$ cat src/rtl/board_cursor_ctrl.sv
// Board cursor controller: turns held direction buttons into single-cell steps
// with auto-repeat, clamp or wrap at the edges, plus load/home jumps.
//
// state    | meaning
// S_IDLE   | no button held; a held button steps at once and arms the delay
// S_DELAY  | button held, waiting REPEAT_DELAY cycles for the first repeat
// S_REPEAT | button held, stepping every REPEAT_RATE cycles
module board_cursor_ctrl #(
  parameter int BOARD_W      = 8,
  parameter int BOARD_H      = 8,
  parameter int COORD_W      = 3,
  parameter bit WRAP         = 1'b0,
  parameter int REPEAT_DELAY = 25_000_000,
  parameter int REPEAT_RATE  = 5_000_000,
  parameter int HOME_X       = 3,
  parameter int HOME_Y       = 3
) (
  input  logic               clk,
  input  logic               resetn,
  input  logic               moveRightEn,
  input  logic               moveLeftEn,
  input  logic               moveUpEn,
  input  logic               moveDownEn,
  input  logic               homeEn,
  input  logic               loadEn,
  input  logic [COORD_W-1:0] loadX,
  input  logic [COORD_W-1:0] loadY,
  output logic [COORD_W-1:0] curX,
  output logic [COORD_W-1:0] curY,
  output logic [COORD_W-1:0] oldX,
  output logic [COORD_W-1:0] oldY,
  output logic               moved,
  output logic               bump
);

  localparam int RPT_MAX = (REPEAT_DELAY > REPEAT_RATE) ? REPEAT_DELAY : REPEAT_RATE;
  localparam int CNT_W   = (RPT_MAX > 2) ? $clog2(RPT_MAX) : 1;

  localparam logic [CNT_W-1:0]   DELAY_TC = CNT_W'(REPEAT_DELAY - 1);
  localparam logic [CNT_W-1:0]   RATE_TC  = CNT_W'(REPEAT_RATE - 1);
  localparam logic [COORD_W-1:0] MAX_X    = COORD_W'(BOARD_W - 1);
  localparam logic [COORD_W-1:0] MAX_Y    = COORD_W'(BOARD_H - 1);
  localparam logic [COORD_W-1:0] HOME_XC  = COORD_W'(HOME_X);
  localparam logic [COORD_W-1:0] HOME_YC  = COORD_W'(HOME_Y);
  localparam logic [COORD_W:0]   W_EXT    = (COORD_W+1)'(BOARD_W);
  localparam logic [COORD_W:0]   H_EXT    = (COORD_W+1)'(BOARD_H);

  typedef enum logic [1:0] {S_IDLE, S_DELAY, S_REPEAT} state_t;

  state_t             state_q, state_d;
  logic [CNT_W-1:0]   cnt_q, cnt_d;
  logic [COORD_W-1:0] cur_x_q, cur_x_d, cur_y_q, cur_y_d;
  logic [COORD_W-1:0] old_x_q, old_x_d, old_y_q, old_y_d;
  logic               moved_q, moved_d, bump_q, bump_d;

  logic               any_btn, step, refused;
  logic [COORD_W-1:0] step_x, step_y, tgt_x, tgt_y, sat_x, sat_y;

  assign any_btn = moveRightEn | moveLeftEn | moveUpEn | moveDownEn;
  assign sat_x   = ({1'b0, loadX} >= W_EXT) ? MAX_X : loadX;
  assign sat_y   = ({1'b0, loadY} >= H_EXT) ? MAX_Y : loadY;

  always_comb begin
    state_d = state_q;
    cnt_d   = cnt_q;
    step    = 1'b0;
    case (state_q)
      S_IDLE: begin
        if (any_btn) begin
          step    = 1'b1;
          state_d = S_DELAY;
          cnt_d   = '0;
        end
      end
      S_DELAY: begin
        if (!any_btn) begin
          state_d = S_IDLE;
          cnt_d   = '0;
        end else if (cnt_q == DELAY_TC) begin
          step    = 1'b1;
          state_d = S_REPEAT;
          cnt_d   = '0;
        end else begin
          cnt_d = cnt_q + 1'b1;
        end
      end
      S_REPEAT: begin
        if (!any_btn) begin
          state_d = S_IDLE;
          cnt_d   = '0;
        end else if (cnt_q == RATE_TC) begin
          step  = 1'b1;
          cnt_d = '0;
        end else begin
          cnt_d = cnt_q + 1'b1;
        end
      end
      default: begin
        state_d = S_IDLE;
        cnt_d   = '0;
      end
    endcase
    // load/home win over any step due this cycle and restart the press logic
    if (loadEn || homeEn) begin
      state_d = S_IDLE;
      cnt_d   = '0;
    end
  end

  // Edge handling compares against the board limits, so non-power-of-two
  // boards wrap at BOARD_W/BOARD_H rather than at 2^COORD_W.
  always_comb begin
    step_x  = cur_x_q;
    step_y  = cur_y_q;
    refused = 1'b0;
    if (moveRightEn) begin
      if (cur_x_q == MAX_X) begin
        if (WRAP) step_x = '0;
        else      refused = 1'b1;
      end else begin
        step_x = cur_x_q + 1'b1;
      end
    end else if (moveLeftEn) begin
      if (cur_x_q == '0) begin
        if (WRAP) step_x = MAX_X;
        else      refused = 1'b1;
      end else begin
        step_x = cur_x_q - 1'b1;
      end
    end else if (moveUpEn) begin
      if (cur_y_q == '0) begin
        if (WRAP) step_y = MAX_Y;
        else      refused = 1'b1;
      end else begin
        step_y = cur_y_q - 1'b1;
      end
    end else if (moveDownEn) begin
      if (cur_y_q == MAX_Y) begin
        if (WRAP) step_y = '0;
        else      refused = 1'b1;
      end else begin
        step_y = cur_y_q + 1'b1;
      end
    end
  end

  always_comb begin
    tgt_x  = cur_x_q;
    tgt_y  = cur_y_q;
    bump_d = 1'b0;
    if (loadEn) begin
      tgt_x = sat_x;
      tgt_y = sat_y;
    end else if (homeEn) begin
      tgt_x = HOME_XC;
      tgt_y = HOME_YC;
    end else if (step) begin
      tgt_x  = step_x;
      tgt_y  = step_y;
      bump_d = refused;
    end
    moved_d = (tgt_x != cur_x_q) || (tgt_y != cur_y_q);
    cur_x_d = tgt_x;
    cur_y_d = tgt_y;
    old_x_d = moved_d ? cur_x_q : old_x_q;
    old_y_d = moved_d ? cur_y_q : old_y_q;
  end

  always_ff @(posedge clk or negedge resetn) begin
    if (!resetn) begin
      state_q <= S_IDLE;
      cnt_q   <= '0;
      cur_x_q <= HOME_XC;
      cur_y_q <= HOME_YC;
      old_x_q <= HOME_XC;
      old_y_q <= HOME_YC;
      moved_q <= 1'b0;
      bump_q  <= 1'b0;
    end else begin
      state_q <= state_d;
      cnt_q   <= cnt_d;
      cur_x_q <= cur_x_d;
      cur_y_q <= cur_y_d;
      old_x_q <= old_x_d;
      old_y_q <= old_y_d;
      moved_q <= moved_d;
      bump_q  <= bump_d;
    end
  end

  assign curX  = cur_x_q;
  assign curY  = cur_y_q;
  assign oldX  = old_x_q;
  assign oldY  = old_y_q;
  assign moved = moved_q;
  assign bump  = bump_q;

endmodule

$ cat config.mk
export PLATFORM = asap7
export DESIGN_NAME = board_cursor_ctrl
export DESIGN_NICKNAME = d
export VERILOG_FILES = /design/src/rtl/board_cursor_ctrl.sv
export SDC_FILE = /design/constraint.sdc
export NUM_CORES = 1
export LEC_CHECK = 0
export ABC_CLOCK_PERIOD_IN_PS = 1100
export BUFFER_PORTS_ARGS = -buffer_cell BUFx2_ASAP7_75t_R
export CAP_MARGIN = 10
export CORE_ASPECT_RATIO = 0.5
export CORE_UTILIZATION = 50
export CORNER = TC
export CTS_CLUSTER_SIZE = 14
export DETAILED_ROUTE_END_ITERATION = 8
export PLACE_DENSITY_LB_ADDON = 0.2
export SLEW_MARGIN = 20
export SYNTH_ARGS = -nofsm -noshare
export SYNTH_HDL_FRONTEND = slang
export SYNTH_SLANG_ARGS = --single-unit
export TNS_END_PERCENT = 1
$ cat constraint.sdc
# times in ps, capacitances in fF
create_clock -name clk -period 1100 [get_ports clk]
set_clock_uncertainty 20 [all_clocks]
set_input_delay 165 -clock clk [delete_from_list [all_inputs] [get_ports clk]]
set_output_delay 165 -clock clk [all_outputs]
set_load 1 [all_outputs]
* Yosys cells after proc, flatten, opt, wreduce, memory -nomap -nowiden
Index checks and enable logic that the tools add are counted.
** Word-level totals
- Flip-flop bits (word level) :: 41
- Input port bits :: 14
- Output and inout bits :: 14
- Word-level logic and storage cells :: 79
** Cells by class
- Add/subtract/negate cells :: 5
- Equal/unequal tests :: 11
- Multiplexer cells :: 46
- Bitwise gates (word level) :: 3
- Reductions and logical operators :: 6
** Operators by type and width (number)
- 25-bit two-way mux :: 6
- 25-bit case mux with 3 select lines :: 1
- 3-bit two-way mux :: 16
- 25-bit by 1-bit adder with 25-bit output, second input constant :: 1
- 25-bit by 23-bit equality test with 1-bit output, second input constant :: 1
- 25-bit equality test, second input constant :: 1
- 1-bit two-way mux :: 16
- 2-bit two-way mux :: 5
- 3-bit by 1-bit adder with 3-bit output, second input constant :: 2
- 3-bit equality test, second input constant :: 2
- 3-bit zero test :: 2
- 3-bit != test :: 2
- 3-bit != test, second input constant :: 2
- 2-bit case mux with 3 select lines :: 1
- 3-bit by 1-bit subtractor with 3-bit output, second input constant :: 2
- 4-bit != test, second input constant :: 1
- 1-bit OR :: 3
- 1-bit case mux with 3 select lines :: 1
- 3-bit AND reduction :: 1
- 2-bit by 1-bit equality test with 1-bit output, second input constant :: 1
- 2-bit equality test, second input constant :: 1
- 2-bit zero test :: 1
- 1-bit logical OR :: 2

* Depth between registers and ports, before layout
Gate-level depths: netlist of run 1.
- Word-level depth :: 11
- Gate-level depth with buffers :: 9
- Depth with buffers taken out :: 8

* Worst setup path before layout of run 1
No wires, ideal clock.
- Kind :: input-to-reg
- Start point :: input port loadEn
- End point :: register cnt_q[24]
- Library setup time :: 18.5 ps
- Arrival :: 485.0 ps
- Data required time :: 1061.5 ps
- Setup slack :: 576.5 ps
- Stages :: 9
- Buffers on the path :: 1
- Cell sequence :: BUFx3 > OR2x4 > NOR3x2 > OR4x1 > OR3x1 > OR4x1 > OR3x1 > XOR2x2 > AND2x4
** Between the ends
- Word-level cells in the longest chain between the ends :: 2
- Elaborated cells between the ends (all ways) :: 3
- Classes of those cells :: 1 x eq/ne; 1 x mux; 1 x reduce/logical
** Ends and longest elaborated chain
- start: declaration :: line 25 : input logic loadEn,
- 1-bit logical OR * :: line 104 : if (loadEn || homeEn) begin
- 3-bit != test (no source line) / 25-bit two-way mux (equally long branches)
- end signal: assignment :: line 181 : cnt_q <= cnt_d;
- end: declaration :: line 51 : logic [CNT_W-1:0] cnt_q, cnt_d;
Every way passes the cells marked *; elsewhere a longest branch is shown, timed or not.
A chain may end at the register's enable or synchronous reset.

* Worst setup path after layout of run 1
- Start point :: input port moveRightEn
- End point :: register cnt_q[24]
** Between the ends
- Word-level cells in the longest chain between the ends :: 6
- Elaborated cells between the ends (all ways) :: 8
- Classes of those cells :: 1 x eq/ne; 4 x mux; 3 x bitwise
** Ends and longest elaborated chain
- start: declaration :: line 20 : input logic moveRightEn,
- 1-bit OR * (3 in a row) :: line 59 : assign any_btn = moveRightEn | moveLeftEn | moveUpEn | moveDownEn;
- 25-bit two-way mux (on tied branches) :: line 88, 76
- 25-bit case mux with 3 select lines :: line 67 : case (state_q)
- 25-bit two-way mux :: line 104
Marks and branches as above.

==> run_results.csv, run 1 <==
group,metric,value,unit
logic_synthesis,syn-cell-area,39.47,µm²
sta,tightestPinTransition,203.5,ps
drt,vias,2936,
sta,timing.fmax,1.983,GHz
logic_synthesis,post-synth-top-area-cell,"DFFASRHQNx1_ASAP7_75t_R",
logic_synthesis,synth_largest_type_area_fraction,39.38,%
logic_synthesis,seq_area_frac_synth,39.38,%
global_routing,grt-ovfl-total,0,
setup_path,r2r.worst_path.cells,8,
global_routing,grtUsageTotal,7.776,%
sta,setup_viol,0,
setup_path,worstPathRequired,1120,ps
drt,drt-pass1-iter-count,3,
drt,detail_route.drc_violations,0,
sta,drv_slew,0,
floorplan,start_util,53.04,%
setup_path,worst_ep_arrival_time,524,ps
power,worst_ir_drop_vdd,848.0,µV
clock_tree,maximum_buffer_depth_of_the_clock_tree,2,
setup_path,crit_path_cell_trace,"BUFx2 > OR4x2 > NOR3x2 > OR4x1 > OR3x1 > OR4x1 > OR3x1 > XOR2x2 > AND2x4",
clock_tree,ctsResizeCount,0,
sta,fin_tns_setup,0,ps
floorplan,placement_rows,22,
clock_tree,clkTransAtPathRegs,24,ps
drt,drt_iter0_markers,65,
floorplan,die_area,120.6,µm²
sta,timing.final.hold_violations,0,
worst_hold_path,min-delay-path-class,"reg -> reg",
setup_path,cpLargestDelayFamily,"simple AND/OR/NAND/NOR gates",
power,cellPowerDensity,1874,nW/µm²
sta,unrepaired_setup_endpoints_after_global_routing,"no",
setup_path,startpoint_type,"input port",
outcome,run_status,"finished clean",
setup_path,cell_depth_of_the_worst_setup_path,9,
final_layout,final_design_area_no_fill,44.22,µm²
drt,viasPerCell,7.471,
global_routing,grt_pass1_vias,2692,
drt,detail_route.wl_per_cell,1.888,µm
clock_tree,post-cts-setup-buffer-count,0,
power,clock_power_share,32.0,%
power,netSwitchingFraction,35.57,%
clock_tree,clock_latency,56,ps
final_layout,mostFrequentLayoutCells,"41 x DFFASRHQNx1_ASAP7_75t_R, 41 x TIEHIx1_ASAP7_75t_R, 31 x INVx1_ASAP7_75t_R, 28 x BUFx2_ASAP7_75t_R, 21 x AND3x1_ASAP7_75t_R",
setup_path,critPathMaxFanout,11,
floorplan,placeable_core_region,74.42,µm²
setup_path,critical_path_buf_inv_count,1,
power,switching_power,29.47,µW
logic_synthesis,postSynth.topFlopCell,"DFFASRHQNx1_ASAP7_75t_R",
floorplan,die_w,14.56,µm
setup_path,endpoint_kind,"flip-flop",
logic_synthesis,async_flop_share,100.0,%
final_layout,final.fill_count,404,
logic_synthesis,syn-mean-instance-area,0.1375,µm²
sta,worst_hold_slack,51.09,ps
placement,gp_congestion,0.6004,
logic_synthesis,syn-instance-count,287,
placement,port-buffer-count,27,
clock_tree,tritoncts,"built",
global_routing,grt_max_degree,42,
placement,placement.cell_area,43.39,µm²
logic_synthesis,yosys_register_bits,41,
logic_synthesis,yosysUniqueCellTypes,36,
sta,maxSlewHeadroom,36.40,%
final_layout,area_delta_synth_final,12.04,%
clock_tree,postCtsHoldBufs,0,
drt,route.antenna.remaining_nets,0,
power,power_frac_comb,27.2,%
clock_tree,clockRootBuffer,"BUFx4_ASAP7_75t_R",
logic_synthesis,ranking_of_synthesized_cells_by_area,"DFFASRHQNx1_ASAP7_75t_R 39%, AND3x1_ASAP7_75t_R 4.7%, OR3x1_ASAP7_75t_R 4.0%",
clock_tree,cts.htree.levels,2,
setup_path,slowest_stage,"OR4x1_ASAP7_75t_R",
sta,final_period_minus_worst_setup_slack,504.3,ps
final_layout,nets,362,
floorplan,die_h,8.282,µm
worst_hold_path,hold-path-cell-count,1,
setup_path,critPathMaxStageDelay,60,ps
sta,finalCritPeriodShare,45.84,%
setup_path,timing_worst_setup_path_type,"in -> reg",
floorplan,boundaryPins,28,
drt,drt_wl_total,742,µm
power,p_int,53.35,µW
power,leakage,0.03037,µW
global_routing,grt_first_pass_wirelength,1.232,mm
logic_synthesis,yosys_warnings,1,
job,cap_viol_max_count,0,
clock_tree,clkSinkCount,41,
power,power,82.86,µW
clock_tree,cts_inserted_buffers,5,
final_layout,drive_above_1_share,27.51,%
final_layout,antennaDiodeCount,0,
power,power.sequential.fraction,40.7,%
placement,dp_hpwl,557.1,µm
-- cells in the mapped netlist, drive strengths merged (12+ instances only) --
| cell | number |
|---|---|
| OA21 | 14 |
| NAND2 | 12 |
| AND2 | 13 |
| DFFASRHQN | 41 |
| OR4 | 12 |
| AOI21 | 12 |
| OR3 | 18 |
| INV | 31 |
| OAI21 | 13 |
| AO21 | 15 |
| BUF | 13 |
| AND3 | 21 |
-- metal layers --
metal	GRT usage, %	vias up	routed length, µm
M1	-	1100	-
M2	18.00	1647	283
M3	15.68	165	374
M4	2.134	24	64
M5	2.013	0	19
M6	0	0	0
M7	0	-	0
-- through the flow --
stage                     std cells  util (%)  worst slack, ps
final                           393     59.42            595.7
after floorplan                 327         -            576.5
after detailed placement        385     58.31            540.3
after global placement          385     58.31            546.2
after global routing            393     59.42            588.6
after CTS                       393     59.42            599.6
-- cell families after synthesis --
group / after synthesis / share of synthesized area, %
AOI/OAI and AO/OA: 75 / 21.35
and+or+nand+nor: 116 / 28.93
buffers and inverters: 44 / 6.169
xor gates and xnor gates: 10 / 4.064
other: 1 / 0.1108
DFF: 41 / 39.38
-- state kept, by name, indices dropped and copies added (netlist names) --
| register | cells |
|---|---|
| moved | 1 |
| curY | 3 |
| bump | 1 |
| cnt_q | 25 |
| oldY | 3 |
| state_q | 2 |
| oldX | 3 |
| curX | 3 |
-- power groups by stage --
stage	clock network (µW)	registers, µW	logic (µW)
2_1_floorplan	0	32.6	19.7
3_3_place_gp	0	34.6	22.2
3_5_place_dp	0	34.6	22.4
4_1_cts	26.9	33.7	22.5
5_1_grt	28.4	33.9	23.7
6_report	26.5	33.7	22.6
-- path summary, 6_finish.rpt --
kind                                   startpoint                     to  slack, ps
max                                   moveRightEn  cnt_q[24]$_DFFE_PN0P_        596
min in group asynchronous                  resetn  cnt_q[23]$_DFFE_PN0P_        119
max in group asynchronous                  resetn      curY[1]$_DFF_PN1_        847
min                         cnt_q[11]$_DFFE_PN0P_  cnt_q[11]$_DFFE_PN0P_         51
min reg2reg                 cnt_q[11]$_DFFE_PN0P_  cnt_q[11]$_DFFE_PN0P_         51
max reg2reg                state_q[0]$_DFFE_PN0P_  cnt_q[24]$_DFFE_PN0P_        654
-- cell type report --
type / instances / area, µm² / share of cell area [%]
Clock buffer: 7 / 0.7582 / 1.714
Clock inverter: 1 / 0.07290 / 0.1649
Inverter: 31 / 1.356 / 3.066
Multi-Input combinational cell: 201 / 21.45 / 48.50
Sequential cell: 41 / 15.54 / 35.15
Tap cell: 44 / 1.283 / 2.901
Tie cell: 41 / 1.793 / 4.055
Timing Repair Buffer: 27 / 1.968 / 4.451
No activity file was read; power rests on OpenSTA's default activity.
==> run 2: changes to the inputs <==
--- a/config.mk
+++ b/config.mk
@@ -5,7 +5,7 @@
 export SDC_FILE = /design/constraint.sdc
 export NUM_CORES = 1
 export LEC_CHECK = 0
-export ABC_CLOCK_PERIOD_IN_PS = 1100
+export ABC_CLOCK_PERIOD_IN_PS = 453
 export BUFFER_PORTS_ARGS = -buffer_cell BUFx2_ASAP7_75t_R
 export CAP_MARGIN = 10
 export CORE_ASPECT_RATIO = 0.5
==> constraint.sdc (replaced) <==
# times in ps, capacitances in fF
create_clock -name clk -period 453 [get_ports clk]
set_clock_uncertainty 20 [all_clocks]
set_input_delay 67.95 -clock clk [delete_from_list [all_inputs] [get_ports clk]]
set_output_delay 67.95 -clock clk [all_outputs]
set_load 1 [all_outputs]
==> run 2 against run 1 <==
  * Count of clock-buffer cells in the layout unchanged
  * Wire length increased by 1.9%
  * Non-clock buffer count increased by 10
  * Via count increased by 0.75%
  * Sequential power increased by 140%
  * Total power increased to 2.6 times the previous value
  * Sequential cell count unchanged
  * Critical endpoint is now cnt_q[12]$_DFFE_PN0P_
==> run_results.csv, run 2 (synthesis gave the netlist of run 1 again) <==
group,metric,value,unit
final_layout,number_of_flip_flops_in_the_largest_register,25,
setup_path,cpLargestDelayFamily,"simple AND/OR/NAND/NOR gates",
power,worst_ir_drop_vdd,2131,µV
final_layout,drive_above_1_share,29.53,%
worst_hold_path,min-delay-path-class,"in -> async",
floorplan,die_h,8.282,µm
clock_tree,postCtsHoldBufs,0,
sta,finalCritPeriodShare,93.22,%
power,power.sequential.fraction,37.1,%
clock_tree,cts_inserted_buffers,5,
power,cellPowerDensity,4760,nW/µm²
final_layout,largest_register,"cnt_q",
floorplan,die_area,120.6,µm²
floorplan,boundaryPins,28,
clock_tree,clkTransAtPathRegs,25,ps
sta,fin_tns_setup,0,ps
sta,tightestPinTransition,136.0,ps
outcome,run_status,"finished clean",
clock_tree,cts.htree.levels,2,
sta,drv_slew,0,
floorplan,die_w,14.56,µm
setup_path,crit_path_cell_trace,"OR4x1 > OR4x1 > OR3x1 > OA21x2 > AO21x1 > OR2x2 > NAND2x1 > OAI22x1",
power,netSwitchingFraction,34.78,%
drt,drt_iter0_markers,87,
sta,maxSlewHeadroom,57.50,%
power,power_frac_comb,27.4,%
drt,drt-pass1-iter-count,4,
drt,drt_wl_total,756,µm
drt,vias,2958,
clock_tree,clockRootBuffer,"BUFx4_ASAP7_75t_R",
setup_path,cp_common_cell,"OR4x1_ASAP7_75t_R",
final_layout,multiInputGateArea,21.45,µm²
setup_path,startpoint_type,"flip-flop",
power,clock_power_share,35.5,%
clock_tree,clock_latency,57,ps
setup_path,endpoint_kind,"flip-flop",
setup_path,timing_worst_setup_path_type,"reg -> reg",
global_routing,grt_first_pass_wirelength,1.267,mm
power,leakage,0.03212,µW
placement,dp_hpwl,580.8,µm
final_layout,final_design_area_no_fill,45.27,µm²
final_layout,area_delta_synth_final,14.70,%
final_layout,final.fill_count,395,
clock_tree,tritoncts,"built",
drt,route.antenna.remaining_nets,0,
setup_path,critPathMaxStageDelay,78,ps
placement,port-buffer-count,27,
placement,gp_congestion,0.5594,
floorplan,placeable_core_region,74.42,µm²
sta,timing.fmax,2.368,GHz
power,p_int,140.5,µW
final_layout,antennaDiodeCount,0,
final_layout,mostFrequentLayoutCells,"41 x DFFASRHQNx1_ASAP7_75t_R, 41 x TIEHIx1_ASAP7_75t_R, 31 x INVx1_ASAP7_75t_R, 27 x BUFx2_ASAP7_75t_R, 21 x AND3x1_ASAP7_75t_R",
placement,placement.cell_area,44.26,µm²
floorplan,placement_rows,22,
global_routing,grtUsageTotal,8.066,%
global_routing,grt_max_degree,26,
clock_tree,ctsResizeCount,0,
clock_tree,clkSinkCount,41,
setup_path,critPathMaxFanout,23,
job,cap_viol_max_count,0,
sta,setup_viol,0,
sta,final_period_minus_worst_setup_slack,422.3,ps
global_routing,grt-ovfl-total,0,
clock_tree,maximum_buffer_depth_of_the_clock_tree,2,
drt,detail_route.wl_per_cell,1.876,µm
drt,viasPerCell,7.340,
clock_tree,post-cts-setup-buffer-count,0,
sta,unrepaired_setup_endpoints_after_global_routing,"no",
setup_path,worstPathRequired,483,ps
global_routing,grt_pass1_vias,2720,
final_layout,final-seq-area,15.54,µm²
final_layout,nets,372,
setup_path,slowest_stage,"DFFASRHQNx1_ASAP7_75t_R",
power,switching_power,74.94,µW
floorplan,start_util,53.04,%
setup_path,worst_ep_arrival_time,452,ps
setup_path,critical_path_buf_inv_count,0,
drt,detail_route.drc_violations,0,
sta,timing.final.hold_violations,0,
run 2: layout make-up:
type | instances | area share, %
flip-flops and latches | 41 | 34.33
multi-input cells | 201 | 47.38
clock inverters | 1 | 0.1932
clock buffers | 7 | 2.029
repair buffers | 37 | 6.280
well taps | 44 | 2.834
tie cells | 41 | 3.961
inverters | 31 | 2.995
run 2: worst paths after layout:
check | cells past startpoint | slack, ps | start | end
setup / recovery | 8 | 31 | cnt_q[0]$_DFFE_PN0P_ | cnt_q[12]$_DFFE_PN0P_
hold / removal | 1 | 3 | resetn | cnt_q[23]$_DFFE_PN0P_
min in group clk | 2 | 11 | loadX[2] | curX[2]$_DFF_PN0_
hold reg to reg | 1 | 51 | cnt_q[11]$_DFFE_PN0P_ | cnt_q[11]$_DFFE_PN0P_
setup reg to reg | 8 | 31 | cnt_q[0]$_DFFE_PN0P_ | cnt_q[12]$_DFFE_PN0P_
max in group asynchronous | 2 | 322 | resetn | cnt_q[4]$_DFFE_PN0P_
run 2: routing by layer:
metal | track usage (%) | share of wire [%] | routed length [µm] | vias to the layer above
M1 | - | - | - | 1121
M2 | 18.34 | 38 | 289 | 1637
M3 | 16.30 | 50 | 380 | 172
M4 | 2.101 | 8.3 | 63 | 28
M5 | 2.552 | 3.0 | 23 | 0
M6 | 0 | 0 | 0 | 0
M7 | 0 | 0 | 0 | -
run 2: power by group through the flow:
stage	clock [µW]	sequential (µW)	combinational [µW]
2_1_floorplan	0	79.0	47.8
3_5_place_dp	0	82.1	58.8
6_report	76.6	79.9	59.0
3_3_place_gp	0	82.0	58.2
4_1_cts	78.0	79.9	59.0
5_1_grt	81.6	80.3	61.9
run 2: per-stage QoR:
step / setup WS, ps / hold WS (ps) / util (%) / instances / power, µW
final: 30.72 / 3.080 / 60.83 / 403 / 215.5
after detailed placement: 36.37 / 51.58 / 59.48 / 395 / 140.9
after CTS: 34.62 / 5.191 / 60.83 / 403 / 216.9
after global placement: 40.68 / 50.86 / 59.48 / 395 / 140.2
after global routing: 20.50 / 5.197 / 60.83 / 403 / 223.7
after floorplan: 26.52 / 21.28 / - / 327 / 126.8
==> run 3: changes to the inputs <==
--- a/config.mk
+++ b/config.mk
@@ -8,8 +8,10 @@
 export ABC_CLOCK_PERIOD_IN_PS = 453
 export BUFFER_PORTS_ARGS = -buffer_cell BUFx2_ASAP7_75t_R
 export CAP_MARGIN = 10
+export CELL_PAD_IN_SITES_DETAIL_PLACEMENT = 2
+export CELL_PAD_IN_SITES_GLOBAL_PLACEMENT = 2
 export CORE_ASPECT_RATIO = 0.5
-export CORE_UTILIZATION = 50
+export CORE_UTILIZATION = 36
 export CORNER = TC
 export CTS_CLUSTER_SIZE = 14
 export DETAILED_ROUTE_END_ITERATION = 8
==> run 3 against run 2 <==
  * Sequential power is 2% lower
  * Final area is 0.52% higher
  * Non-clock buffer count is 2 higher
  * First-iteration DRC count fell by 17%
  * Core utilization down 18 points
  * Fmax fell by 2.4%
  * Combinational power increased by 4.6%
  * Largest power group unchanged
  * Hold slack better by 9.2 ps
  * Count of clock-buffer cells in the layout decreased by 1
  * Via count up 1.9%
==> run_results.csv, run 3 (synthesis gave the netlist of run 1 again) <==
group,metric,value,unit
outcome,run_status,"finished clean",
drt,length_of_routed_m3_wiring,466,µm
final_layout,area_delta_synth_final,15.29,%
floorplan,placeable_core_region,107.5,µm²
sta,drv_slew,0,
setup_path,worst_ep_arrival_time,464,ps
clock_tree,postCtsHoldBufs,0,
setup_path,r2r_end,"oldX[1]$_DFFE_PN1P_",
sta,setup_viol,0,
floorplan,start_util,36.73,%
worst_hold_path,hold_path_end,"curX[2]$_DFF_PN0_",
drt,drt-pass1-iter-count,4,
sta,timing.final.hold_violations,0,
placement,dp_cells,407,
clock_tree,ctsResizeCount,0,
floorplan,boundaryPins,28,
clock_tree,cts_inserted_buffers,5,
floorplan,placement_rows,27,
clock_tree,clkSinkCount,41,
floorplan,die_h,9.404,µm
drt,drt_iter0_markers,72,
power,worst_ir_drop_vdd,1154,µV
clock_tree,cts.htree.levels,2,
global_routing,grt_pass1_vias,3004,
setup_path,critical_path.reg2reg.startpoint,"cnt_q[0]$_DFFE_PN0P_",
drt,viasPerCell,7.280,
drt,vias,3014,
global_routing,grt-ovfl-total,0,
clock_tree,post-cts-setup-buffer-count,0,
setup_path,worstPathRequired,485,ps
drt,route.antenna.remaining_nets,0,
placement,dp_hpwl,706.9,µm
global_routing,grtUsageTotal,7.383,%
clock_tree,clock_latency,58,ps
setup_path,critPathMaxFanout,7,
global_routing,grt_max_degree,42,
final_layout,antennaDiodeCount,0,
floorplan,die_w,16.81,µm
setup_path,endpoint_kind,"flip-flop",
final_layout,largest_register,"cnt_q",
sta,unrepaired_setup_endpoints_after_global_routing,"no",
sta,maxSlewHeadroom,34.83,%
clock_tree,clkTransAtPathRegs,24,ps
worst_hold_path,hold-path-cell-count,2,
drt,m4_wirelength,33,µm
sta,timing.fmax,2.311,GHz
setup_path,critPathLaunch,"cnt_q[0]$_DFFE_PN0P_",
worst_hold_path,min-delay-path-class,"in -> reg",
setup_path,startpoint_type,"flip-flop",
floorplan,die_area,158.1,µm²
final_layout,number_of_flip_flops_in_the_largest_register,25,
placement,gp_congestion,0.5555,
power,cellPowerDensity,4534,nW/µm²
final_layout,drive_above_1_share,29.72,%
final_layout,final.fill_count,665,
power,power,206.3,µW
final_layout,mostFrequentLayoutCells,"41 x DFFASRHQNx1_ASAP7_75t_R, 41 x TIEHIx1_ASAP7_75t_R, 31 x INVx1_ASAP7_75t_R, 27 x BUFx2_ASAP7_75t_R, 21 x AND3x1_ASAP7_75t_R",
final_layout,finish.cell_count_without_fillers,414,
setup_path,r2r.worst_path.cells,8,
drt,drt_wl_total,912,µm
setup_path,reg2reg_slack,20,ps
job,cap_viol_max_count,0,
sta,final_period_minus_worst_setup_slack,432.8,ps
sta,fin_tns_setup,0,ps
sta,finalCritPeriodShare,95.54,%
placement,port-buffer-count,27,
power,leakage,0.03208,µW
drt,routed_length_on_m2,389,µm
clock_tree,clockRootBuffer,"BUFx4_ASAP7_75t_R",
global_routing,grt_first_pass_wirelength,1.501,mm
drt,detail_route.wl_per_cell,2.203,µm
setup_path,timing_worst_setup_path_type,"reg -> reg",
final_layout,nets,374,
clock_tree,tritoncts,"built",
drt,detail_route.drc_violations,0,
sta,tightestPinTransition,208.5,ps
worst_hold_path,worst_hold_start,"loadX[2]",
clock_tree,maximum_buffer_depth_of_the_clock_tree,2,
-- run 3: changes by cell type in the layout (fill, tap and decap cells not counted), sizes merged --
cell | before | now
BUF | 44 | 45
-- run 3: metal layers --
layer  vias to the layer above  global-route usage [%]  share of wire (%)
M2                        1776                   16.77                 43
M4                          23                   1.638                3.6
M5                           0                   1.799                2.4
M7                           -                       0                  0
M6                           0                       0                  0
M3                          92                   15.48                 51
M1                        1123                       -                  -
-- run 3: stage by stage --
step	hold slack (ps)	instance area (µm²)	setup WS, ps	utilization, %
after detailed placement	51.22	44.73	27.34	41.62
after CTS	11.49	45.50	24.69	42.34
after global placement	50.98	44.73	33.47	41.62
after global routing	9.850	45.50	12.01	42.34
final	12.30	45.50	20.21	42.34
after floorplan	21.28	41.22	26.52	-
-- run 3: report_power, final --
group	switching [µW]	leakage, µW	internal [µW]	total, µW
Sequential	4.57	0.00636	74.1	78.7
Combinational	34.5	0.0248	27.3	61.7
Clock	37.4	0.000938	28.5	65.9
Total	76.4	0.0321	130	206
-- run 3: worst max-delay path by stage --
stage / cells after the start / end / slack [ps]
2_1_floorplan: 9 / cnt_q[24]$_DFFE_PN0P_ / 27
3_3_place_gp: 8 / oldX[1]$_DFFE_PN1P_ / 33
3_5_place_dp: 8 / oldX[1]$_DFFE_PN1P_ / 27
4_1_cts: 8 / oldX[1]$_DFFE_PN1P_ / 25
5_1_grt: 8 / oldX[1]$_DFFE_PN1P_ / 12
6_report: 8 / oldX[1]$_DFFE_PN1P_ / 20
-- run 3: cell type report --
type,count,area [µm²],share of cell area [%]
timing repair buffer,39,3.018,6.632
inverter,31,1.356,2.980
sequential,41,15.54,34.16
multi-input combinational,201,21.45,47.13
clock buffer,6,0.6853,1.506
tap,54,1.575,3.460
clock inverter,1,0.08748,0.1922
tie,41,1.793,3.941
-- run 3: worst max-delay path, stage by stage (launching register included) --
cell	delay, ps
DFFASRHQNx1_ASAP7_75t_R	79
OR4x1_ASAP7_75t_R	63
OR4x1_ASAP7_75t_R	49
OR5x1_ASAP7_75t_R	52
NAND2x1_ASAP7_75t_R	26
OAI21x1_ASAP7_75t_R	15
AO221x1_ASAP7_75t_R	54
NAND3x2_ASAP7_75t_R	46
AOI21x1_ASAP7_75t_R	16
